### config.mk
export PLATFORM = ihp-sg13g2
export DESIGN_NAME = axis_sum_receiver_flat
export DESIGN_NICKNAME = d
export VERILOG_FILES = /design/src/rtl/axis_sum_receiver_if.sv /design/src/rtl/axis_sum_receiver.sv /design/src/flat_wrapper.sv
export SDC_FILE = /design/constraint.sdc
export NUM_CORES = 1
export LEC_CHECK = 0
export CORE_AREA = 20 20 130 133
export CTS_CLUSTER_SIZE = 5
export DETAILED_ROUTE_END_ITERATION = 10
export DIE_AREA = 0 0 150 153
export DONT_BUFFER_PORTS = 1
export PLACE_DENSITY = 0.8
export SYNTH_ARGS = -nofsm -noshare
export SYNTH_HDL_FRONTEND = slang
export SYNTH_SLANG_ARGS = --single-unit
### constraint.sdc
create_clock -name ACLK -period 1.49 [get_ports ACLK]
set_clock_uncertainty 0.15 [all_clocks]
set_input_delay 0.3725 -clock ACLK [delete_from_list [all_inputs] [get_ports ACLK]]
set_output_delay 0.3725 -clock ACLK [all_outputs]
set_load 0.005 [all_outputs]
### src/rtl/axis_sum_receiver_if.sv
// ---------------------------------------------------------------------------
// axis_sum_receiver_if
// Bundles the byte-stream input side and the reassembled-word output side of
// the adder result sink.
//   TDATA_in / TLAST_in / TVALID_in / TREADY_out : AXI-Stream byte input
//   SUM_out / SUM_valid / SUM_ready              : parallel word output
//   ERR_short / ERR_long                         : framing error pulses
//   PKT_count                                    : good-word counter
// slave  : the receiver (consumes the stream, drives the word port)
// master : the environment (drives the stream, consumes the word port)
// ---------------------------------------------------------------------------
interface axis_sum_receiver_if #(
  parameter int BYTES = 4
);
  logic [7:0]         TDATA_in;
  logic               TLAST_in;
  logic               TVALID_in;
  logic               TREADY_out;
  logic [8*BYTES-1:0] SUM_out;
  logic               SUM_valid;
  logic               SUM_ready;
  logic               ERR_short;
  logic               ERR_long;
  logic [15:0]        PKT_count;

  modport slave (
    input  TDATA_in, TLAST_in, TVALID_in, SUM_ready,
    output TREADY_out, SUM_out, SUM_valid, ERR_short, ERR_long, PKT_count
  );

  modport master (
    output TDATA_in, TLAST_in, TVALID_in, SUM_ready,
    input  TREADY_out, SUM_out, SUM_valid, ERR_short, ERR_long, PKT_count
  );
endinterface

### src/rtl/axis_sum_receiver.sv
// ---------------------------------------------------------------------------
// axis_sum_receiver
// AXI-Stream byte sink that reassembles fixed-length result packets (BYTES
// bytes, MSB first, TLAST on the final byte) into one parallel word held in
// a valid/ready output register. Short and long packets are dropped and
// flagged with one-cycle error pulses; good words are counted.
// Ports:
//   ACLK   : clock, rising edge
//   ARESET : synchronous reset, active-high
//   bus    : axis_sum_receiver_if.slave (stream in, word out, errors, count)
// ---------------------------------------------------------------------------
module axis_sum_receiver #(
  parameter int BYTES = 4
) (
  input  logic               ACLK,
  input  logic               ARESET,
  axis_sum_receiver_if.slave bus
);
  localparam int W     = 8 * BYTES;
  localparam int CNT_W = $clog2(BYTES);
  localparam logic [CNT_W-1:0] CNT_LAST = CNT_W'(BYTES - 1);

  typedef enum logic [0:0] {
    ST_COLLECT = 1'b0,
    ST_DISCARD = 1'b1
  } state_t;

  state_t           state_r;
  state_t           state_nxt_s;
  logic [CNT_W-1:0] cnt_r;
  logic [CNT_W-1:0] cnt_nxt_s;
  // Only the bytes preceding the current one are kept; the current byte is
  // appended combinationally so the final byte lands in the word directly.
  logic [W-9:0]     shreg_r;
  logic [W-1:0]     shifted_s;
  logic [W-1:0]     sum_r;
  logic             sum_valid_r;
  logic             err_short_r;
  logic             err_long_r;
  logic [15:0]      pkt_count_r;
  logic             at_last_s;
  logic             tready_s;
  logic             accept_s;
  logic             shift_s;
  logic             load_s;
  logic             short_s;
  logic             long_s;

  assign at_last_s = (cnt_r == CNT_LAST);
  assign accept_s  = bus.TVALID_in && tready_s;
  assign shifted_s = {shreg_r, bus.TDATA_in};

  // Stream ready: only the final byte waits, and only on a full, non-draining output register.
  always_comb begin
    tready_s = 1'b1;
    case (state_r)
      ST_COLLECT: tready_s = !(at_last_s && sum_valid_r && !bus.SUM_ready);
      ST_DISCARD: tready_s = 1'b1;
      default:    tready_s = 1'b1;
    endcase
  end

  // State register.
  always_ff @(posedge ACLK) begin
    if (ARESET) begin
      state_r <= ST_COLLECT;
    end else begin
      state_r <= state_nxt_s;
    end
  end

  // Next-state logic: enter DISCARD on an over-length packet, leave on its TLAST.
  always_comb begin
    state_nxt_s = state_r;
    case (state_r)
      ST_COLLECT: begin
        if (accept_s && at_last_s && !bus.TLAST_in) begin
          state_nxt_s = ST_DISCARD;
        end else begin
          state_nxt_s = ST_COLLECT;
        end
      end
      ST_DISCARD: begin
        if (accept_s && bus.TLAST_in) begin
          state_nxt_s = ST_COLLECT;
        end else begin
          state_nxt_s = ST_DISCARD;
        end
      end
      default: state_nxt_s = ST_COLLECT;
    endcase
  end

  // Output decode: byte counter update, word load and framing-error strobes.
  always_comb begin
    cnt_nxt_s = cnt_r;
    shift_s   = 1'b0;
    load_s    = 1'b0;
    short_s   = 1'b0;
    long_s    = 1'b0;
    case (state_r)
      ST_COLLECT: begin
        if (accept_s) begin
          shift_s = 1'b1;
          if (at_last_s) begin
            cnt_nxt_s = '0;
            if (bus.TLAST_in) begin
              load_s = 1'b1;
            end else begin
              long_s = 1'b1;
            end
          end else if (bus.TLAST_in) begin
            cnt_nxt_s = '0;
            short_s   = 1'b1;
          end else begin
            cnt_nxt_s = cnt_r + CNT_W'(1);
          end
        end else begin
          cnt_nxt_s = cnt_r;
        end
      end
      ST_DISCARD: begin
        // Counter is already zero here; it is simply held for the next packet.
        cnt_nxt_s = '0;
      end
      default: cnt_nxt_s = '0;
    endcase
  end

  // Datapath registers: shift register, output word, error pulses and packet counter.
  always_ff @(posedge ACLK) begin
    if (ARESET) begin
      cnt_r       <= '0;
      shreg_r     <= '0;
      sum_r       <= '0;
      sum_valid_r <= 1'b0;
      err_short_r <= 1'b0;
      err_long_r  <= 1'b0;
      pkt_count_r <= 16'd0;
    end else begin
      cnt_r       <= cnt_nxt_s;
      err_short_r <= short_s;
      err_long_r  <= long_s;
      if (shift_s) begin
        shreg_r <= shifted_s[W-9:0];
      end
      // A load wins over a drain so a simultaneous drain+load leaves no bubble.
      if (load_s) begin
        sum_r       <= shifted_s;
        sum_valid_r <= 1'b1;
        pkt_count_r <= pkt_count_r + 16'd1;
      end else if (bus.SUM_ready) begin
        sum_valid_r <= 1'b0;
      end
    end
  end

  assign bus.TREADY_out = tready_s;
  assign bus.SUM_out    = sum_r;
  assign bus.SUM_valid  = sum_valid_r;
  assign bus.ERR_short  = err_short_r;
  assign bus.ERR_long   = err_long_r;
  assign bus.PKT_count  = pkt_count_r;
endmodule

### src/flat_wrapper.sv
// flat-port wrapper written by rule: the top's interface ports become plain ports
module axis_sum_receiver_flat 
#(
  parameter int BYTES = 4
)
  (ACLK, ARESET, bus_TDATA_in, bus_TLAST_in, bus_TVALID_in, bus_SUM_ready, bus_TREADY_out, bus_SUM_out, bus_SUM_valid, bus_ERR_short, bus_ERR_long, bus_PKT_count);
  axis_sum_receiver_if #(.BYTES(BYTES)) bus_i ();
  input  logic ACLK;
  input  logic ARESET;
  input wire logic [$bits(bus_i.TDATA_in)-1:0] bus_TDATA_in;
  input wire logic [$bits(bus_i.TLAST_in)-1:0] bus_TLAST_in;
  input wire logic [$bits(bus_i.TVALID_in)-1:0] bus_TVALID_in;
  input wire logic [$bits(bus_i.SUM_ready)-1:0] bus_SUM_ready;
  output wire logic [$bits(bus_i.TREADY_out)-1:0] bus_TREADY_out;
  output wire logic [$bits(bus_i.SUM_out)-1:0] bus_SUM_out;
  output wire logic [$bits(bus_i.SUM_valid)-1:0] bus_SUM_valid;
  output wire logic [$bits(bus_i.ERR_short)-1:0] bus_ERR_short;
  output wire logic [$bits(bus_i.ERR_long)-1:0] bus_ERR_long;
  output wire logic [$bits(bus_i.PKT_count)-1:0] bus_PKT_count;
  assign bus_i.TDATA_in = bus_TDATA_in;
  assign bus_i.TLAST_in = bus_TLAST_in;
  assign bus_i.TVALID_in = bus_TVALID_in;
  assign bus_i.SUM_ready = bus_SUM_ready;
  assign bus_TREADY_out = bus_i.TREADY_out;
  assign bus_SUM_out = bus_i.SUM_out;
  assign bus_SUM_valid = bus_i.SUM_valid;
  assign bus_ERR_short = bus_i.ERR_short;
  assign bus_ERR_long = bus_i.ERR_long;
  assign bus_PKT_count = bus_i.PKT_count;
  axis_sum_receiver #(.BYTES(BYTES)) u_core (.ACLK(ACLK), .ARESET(ARESET), .bus(bus_i));
endmodule
==> results of run 1 <==
[layer usage]
layer / global-route usage / vias to the layer above
Metal3: 0.1044 / 41
Metal1: - / 1414
Metal5: 0 / -
Metal4: 0 / 0
Metal2: 0.1854 / 1163
[worst paths after layout]
check | to | slack (ps) | cells past startpoint
max | bus_TREADY_out | 80 | 4
max reg2reg | u_core.bus.PKT_count[3] | 90 | 6
min | u_core.state_r | 40 | 2
min reg2reg | u_core.bus.SUM_out[25] | 140 | 2
[cells by family (layout without fill, tap and decap cells)]
logic type | count (synthesis) | in the layout | share of synthesized area
AO/OA/AOI/OAI | 47 | 47 | 0.06524
multiplexers | 35 | 35 | 0.1021
XOR/XNOR | 1 | 1 | 0.002184
AND/OR/NAND/NOR | 161 | 161 | 0.2129
other | 1 | 78 | 0.001092
buffers and inverters | 32 | 78 | 0.04150
flip-flops | 78 | 78 | 0.5749
[state kept, by name, summed over array words and instances, names as in the netlist]
| signal | flops |
|---|---|
| u_core.cnt_r | 2 |
| u_core.bus.PKT_count | 16 |
| u_core.state_r | 1 |
| u_core.bus.SUM_out | 32 |
| u_core.shreg_r | 24 |
| u_core.bus.ERR_long | 1 |
| u_core.bus.SUM_valid | 1 |
| u_core.bus.ERR_short | 1 |
[timing repair]
action                     in CTS  in global routing
gates resized for setup         1                  4
pin swaps                       1                  1
hold endpoints to repair       40                  2
hold buffers                    9                  2
setup endpoints to repair       1                  5
setup buffers                   1                  1
[Yosys cell counts]
library cell  count
nand4_1           6
nand3_1           3
buf_2             7
or2_1             1
xnor2_1           1
a21oi_1          39
mux2_2           24
inv_1             9
nor3_2            2
or3_1             2
or3_2             1
a22oi_1           1
and4_1            1
tiehi             1
mux2_1           11
nand2_2           1
buf_1            12
nor2b_1          42
nand3b_1          3
dfrbpq_1         78
nor3_1            7
buf_8             2
nor2_1           17
buf_4             2
nand2_1          67
nand2b_1          3
o21ai_1           6
nor4_2            4
and2_1            1
a221oi_1          1
[final cells by class]
cell class,count,area [um^2]
repair buffers,50,488.1
multi-input cells,244,2549
clock inverters,2,10.89
fillers,577,4115
flip-flops and latches,78,3827
inverters,9,48.99
tie cells,78,566.1
clock buffers,17,391.9
[critical path, cell delays in order, from the launching register on]
cell      delay (ps)
dfrbpq_2         200
nand2b_1          90
nor3_2           110
buf_1            100
inv_1             60
[metrics by stage]
stage	area, um^2	hold WS [ps]	setup slack (ps)
2_1_floorplan	7205	121.1	139.2
6_report	7882	39.70	81.90
4_1_cts	7780	0.3684	4.811
3_3_place_gp	7216	127.7	51.62
5_1_grt	7882	34.60	8.221
3_5_place_dp	7216	132.2	7.563
[power by group]
part           switching (mW)  internal, mW
logic                  0.0629        0.0677
registers             0.00949          2.87
clock network           0.517         0.811
[cell usage in the layout (no fill, tap or decap), drive strengths merged, types with 4 or more instances in the layout]
master	netlist	final
buf	23	56
mux2	35	35
nand2	68	68
tiehi	1	78
nand4	6	6
nor2	17	17
nor3	9	9
dlygate4sd3	0	11
inv	9	11
nor4	4	4
a21oi	39	39
o21ai	6	6
dfrbpq	78	78
nor2b	42	42
==> run_results.csv, run 1 <==
group,metric,value,unit
synth,synthTopCellsByArea,"dfrbpq_1 57%, nand2_1 7.3%, mux2_2 7.2%",
worst_setup_path,cp-end-kind,"output port",
pwr,vdd_drop_max,4.993,mV
synth,synth_cells,355,
place,place_hpwl,8483,um
floorplan,rows,29,
run_status,status,"finished with violations",
worst_setup_path,critPathLaunch,"u_core.bus.SUM_valid",
floorplan,core_area,12000,um^2
flow_run,drv_cap,0,
finish,diodes,0,
global_routing,grt_start_max_net_pins,57,
finish,nNetsFinal,491,
worst_setup_path,critPathArrivalTime,890,ps
clock_tree,clk_pin_slew,30,ps
global_routing,grt_overflow,0,
detailed_routing,finalWirelength,11710,um
detailed_routing,antenna_left,0,
timing,finalCritPeriodShare,0.9450,
detailed_routing,wl_metal3,4841,um
worst_setup_path,critical_path_required,970,ps
synth,ys_warn_count,1,
run_status,violations,"max-fanout violations",
clock_tree,cts_buffers,17,
timing,tightest_slew,296.3,ps
pwr,power,4.335,mW
floorplan,ioPinCount,65,
timing,fmax,710.2,MHz
timing,relSlewSlack,0.8818,
detailed_routing,dr_wl_metal4,99,um
detailed_routing,via_per_inst,5.477,
global_routing,antenna_found_initial,0,
detailed_routing,drtPass1Iterations,4,
worst_setup_path,cp-start-kind,"flip-flop",
detailed_routing,top_layer,"Metal4",
synth,ys_ff_latch,78,
place,gp_congestion,0.5054,
floorplan,die_w,150,um
timing,drv_fanout,1,
clock_tree,clock_tree.buffer_depth,2,
floorplan,well_tap_count,0,
worst_setup_path,r2r-start,"u_core.cnt_r[0]",
pwr,leakage,298.0,nW
detailed_routing,wl_metal2,6771,um
synth,synth.distinct_cells,30,
pwr,powerDensity,550.0,nW/um^2
place,io_buffers,0,
clock_tree,h-tree-depth,4,
timing,tns,0,ps
detailed_routing,vias,2618,
finish,stdcell_count,478,
detailed_routing,avgRoutedWirePerCell,24.50,um
synth,synth_top_area_frac,0.5749,
finish,drive_gt1_frac,0.1339,
clock_tree,cts_sinks,78,
clock_tree,insertion_delay,330,ps
clock_tree,root_buffer,"buf_4",
hold_path,holdCritPathClass,"in2reg",
timing,setup_viol,0,
synth,synth_area_per_cell,18.72,um^2
timing,hold_violations,0,
timing,slew_viol_final,0,
finish,finish.utilization,0.6570,
finish,area_growth_syn_to_layout,18.59,%
detailed_routing,drt_iter0_markers,105,
floorplan,chipHeight,153,um
floorplan,dieArea,22950,um^2
place,placed_cells,439,
synth,yosysSeqAreaShare,0.5749,
synth,synthesis.area,6646,um^2
timing,period_minus_slack,1408,ps
detailed_routing,drc,0,
global_routing,grt_pass1_wl,17910,um
worst_setup_path,critical_path_class,"reg2out",
timing,rsz0062_at_grt,"false",
synth,yosysTopAreaCell,"dfrbpq_1",
floorplan,start_util,0.5540,
clock_tree,cts_tree,"done",
worst_setup_path,cp_max_fo,3,
global_routing,grt_pass1_vias,2711,
hold_path,hp-start,"bus_TVALID_in",
global_routing,grtUsageTotal,0.07038,
(Power assumes the default switching activity.)
==> run 2, diff against run 1 <==
--- a/config.mk
+++ b/config.mk
@@ -5,12 +5,12 @@
 export SDC_FILE = /design/constraint.sdc
 export NUM_CORES = 1
 export LEC_CHECK = 0
-export CORE_AREA = 20 20 130 133
+export CORE_AREA = 20 20 124 147
 export CTS_CLUSTER_SIZE = 5
 export DETAILED_ROUTE_END_ITERATION = 10
-export DIE_AREA = 0 0 150 153
+export DIE_AREA = 0 0 144 167
 export DONT_BUFFER_PORTS = 1
-export PLACE_DENSITY = 0.8
+export PLACE_DENSITY = 0.76
 export SYNTH_ARGS = -nofsm -noshare
 export SYNTH_HDL_FRONTEND = slang
 export SYNTH_SLANG_ARGS = --single-unit
==> run_results.csv, run 2 (synthesis results as in run 1) <==
group,metric,value,unit
clock_tree,h-tree-depth,4,
global_routing,metal2_usage,0.1798,
timing,tns,0,ps
worst_setup_path,cp_slowest_cell,"dfrbpq_1",
timing,slew_viol_final,0,
hold_path,holdCritPathClass,"in2reg",
pwr,swShare,0.1373,
worst_setup_path,reg2reg_depth,6,
detailed_routing,antenna_left,0,
finish,largest_register_ffs,32,
global_routing,grt_start_max_net_pins,58,
worst_setup_path,critical_path_class,"reg2out",
finish,drive_gt1_frac,0.1392,
finish,nNetsFinal,487,
run_status,status,"finished with violations",
timing,finalCritPeriodShare,0.9470,
place,post-place-ws,43.47,ps
pwr,p_sw,0.5968,mW
worst_setup_path,cp-start-kind,"flip-flop",
run_status,violations,"max-fanout violations",
global_routing,grt_pass1_wl,18270,um
finish,area_growth_syn_to_layout,19.14,%
detailed_routing,drtPass1Iterations,4,
timing,fmax,708.7,MHz
floorplan,ioPinCount,65,
worst_setup_path,critical_path.endpoint,"bus_TREADY_out",
timing,setup_ws,78.91,ps
clock_tree,clk_pin_slew,30,ps
floorplan,well_tap_count,0,
global_routing,metal4_usage,0,
worst_setup_path,r2r-start,"u_core.cnt_r[1]",
global_routing,busiest_layer,"Metal2",
global_routing,grtUsageTotal,0.06807,
worst_setup_path,cp_max_fo,4,
place,placed_cells,434,
global_routing,grt_pass1_vias,2671,
worst_setup_path,cp-end-kind,"output port",
clock_tree,insertion_delay,330,ps
floorplan,core_area,12540,um^2
finish,fin_area,7918,um^2
pwr,power,4.347,mW
pwr,power.share.clock,0.307,
clock_tree,cts_tree,"done",
timing,hold_violations,0,
place,placed_cell_area,7247,um^2
detailed_routing,finalWirelength,11860,um
worst_setup_path,critPathArrivalTime,890,ps
pwr,p_int,3.750,mW
detailed_routing,avgRoutedWirePerCell,25.02,um
finish,diodes,0,
detailed_routing,via_per_inst,5.494,
global_routing,grt_overflow,0,
finish,final_cell_mix,"78 x tiehi, 76 x dfrbpq_1, 67 x nand2_1, 42 x nor2b_1, 39 x a21oi_1",
pwr,leakage,331.8,nW
finish,final_common_cell,"tiehi",
finish,finish.utilization,0.6314,
timing,rsz0062_at_grt,"false",
clock_tree,clock_tree.buffer_depth,2,
detailed_routing,drc,0,
floorplan,chipHeight,167,um
finish,stdcell_count,474,
timing,tightest_slew,200.9,ps
place,place_hpwl,8552,um
place,io_buffers,0,
worst_setup_path,critPathMaxStageDelay,230,ps
worst_setup_path,critical_path_required,970,ps
detailed_routing,drt_iter0_markers,124,
timing,whs,21.70,ps
floorplan,start_util,0.5299,
detailed_routing,vias,2604,
timing,drv_fanout,1,
pwr,powerDensity,549.0,nW/um^2
floorplan,dieArea,24050,um^2
worst_setup_path,regToRegEndpoint,"u_core.bus.PKT_count[11]",
flow_run,drv_cap,0,
place,gp_congestion,0.5019,
clock_tree,cts_buffers,17,
floorplan,rows,32,
pwr,p_seq_frac,0.661,
pwr,pwr-share-comb,0.032,
clock_tree,root_buffer,"buf_4",
pwr,vdd_drop_max,4.087,mV
timing,relSlewSlack,0.9199,
worst_setup_path,rrSetupSlack,100,ps
global_routing,metal3_usage,0.1024,
worst_setup_path,crit_chain,"nand2_2 -> nor3_2 -> buf_1 -> inv_1",
timing,period_minus_slack,1411,ps
global_routing,antenna_found_initial,0,
floorplan,die_w,144,um
clock_tree,cts_sinks,78,
timing,setup_viol,0,
worst_setup_path,critPathLaunch,"u_core.cnt_r[1]",
-- run 2: cell types whose count changed in the layout (fill, tap and decap cells not counted) --
cell / previous run / this run
buf_1: 28 / 22
buf_2: 10 / 8
buf_8: 16 / 20
dfrbpq_1: 75 / 76
dfrbpq_2: 3 / 2
nand2b_1: 3 / 2
nand2b_2: 0 / 1
-- run 2: how the worst min path moves through the flow --
stage / depth (start not counted) / from / to / slack, ps
2_1_floorplan: 2 / u_core.shreg_r[2] / u_core.bus.SUM_out[10] / 120
3_3_place_gp: 2 / u_core.shreg_r[10] / u_core.bus.SUM_out[18] / 120
3_5_place_dp: 2 / u_core.shreg_r[7] / u_core.bus.SUM_out[15] / 130
4_1_cts: 2 / bus_TDATA_in[6] / u_core.bus.SUM_out[6] / 1
5_1_grt: 2 / bus_TDATA_in[0] / u_core.bus.SUM_out[0] / 7
6_report: 2 / bus_TDATA_in[3] / u_core.bus.SUM_out[3] / 20
-- run 2: worst max-delay path, delay by kind of cell, from the launching register on --
kind                   cells  cell delay [ps]
DFF                        1              230
buffers and inverters      2              180
and+or+nand+nor            2              160
-- run 2: cell type report --
| type | count | area (um^2) |
|---|---|---|
| fill | 618 | 4623 |
| sequential | 78 | 3825 |
| multi-input combinational | 244 | 2555 |
| tie | 78 | 566.1 |
| timing repair buffer | 46 | 520.7 |
| clock buffer | 17 | 391.9 |
| inverter | 9 | 48.99 |
| clock inverter | 2 | 10.89 |
-- run 2: power by group through the flow --
stage / registers (mW) / clock network [mW] / logic, mW
after CTS: 2.87 / 1.36 / 0.125
after global placement: 2.90 / 0 / 0.0972
after global routing: 2.87 / 1.45 / 0.151
after floorplan: 2.90 / 0 / 0.107
after detailed placement: 2.90 / 0 / 0.0997
final: 2.87 / 1.33 / 0.138
-- run 2: layer usage --
metal	share of wire	vias to the layer above	routed length, um
Metal1	-	1416	-
Metal3	0.41	48	4833
Metal2	0.57	1140	6769
Metal4	0.022	0	258
Metal5	0	-	0
-- run 2: what timing repair did --
action / CTS / global route
endpoints found under the setup margin: 1 / 1
pin swaps: 1 / 1
setup buffers: 2 / 2
hold buffers: 9 / 2
resized for setup: 2 / 2
endpoints found under the hold margin: 39 / 2
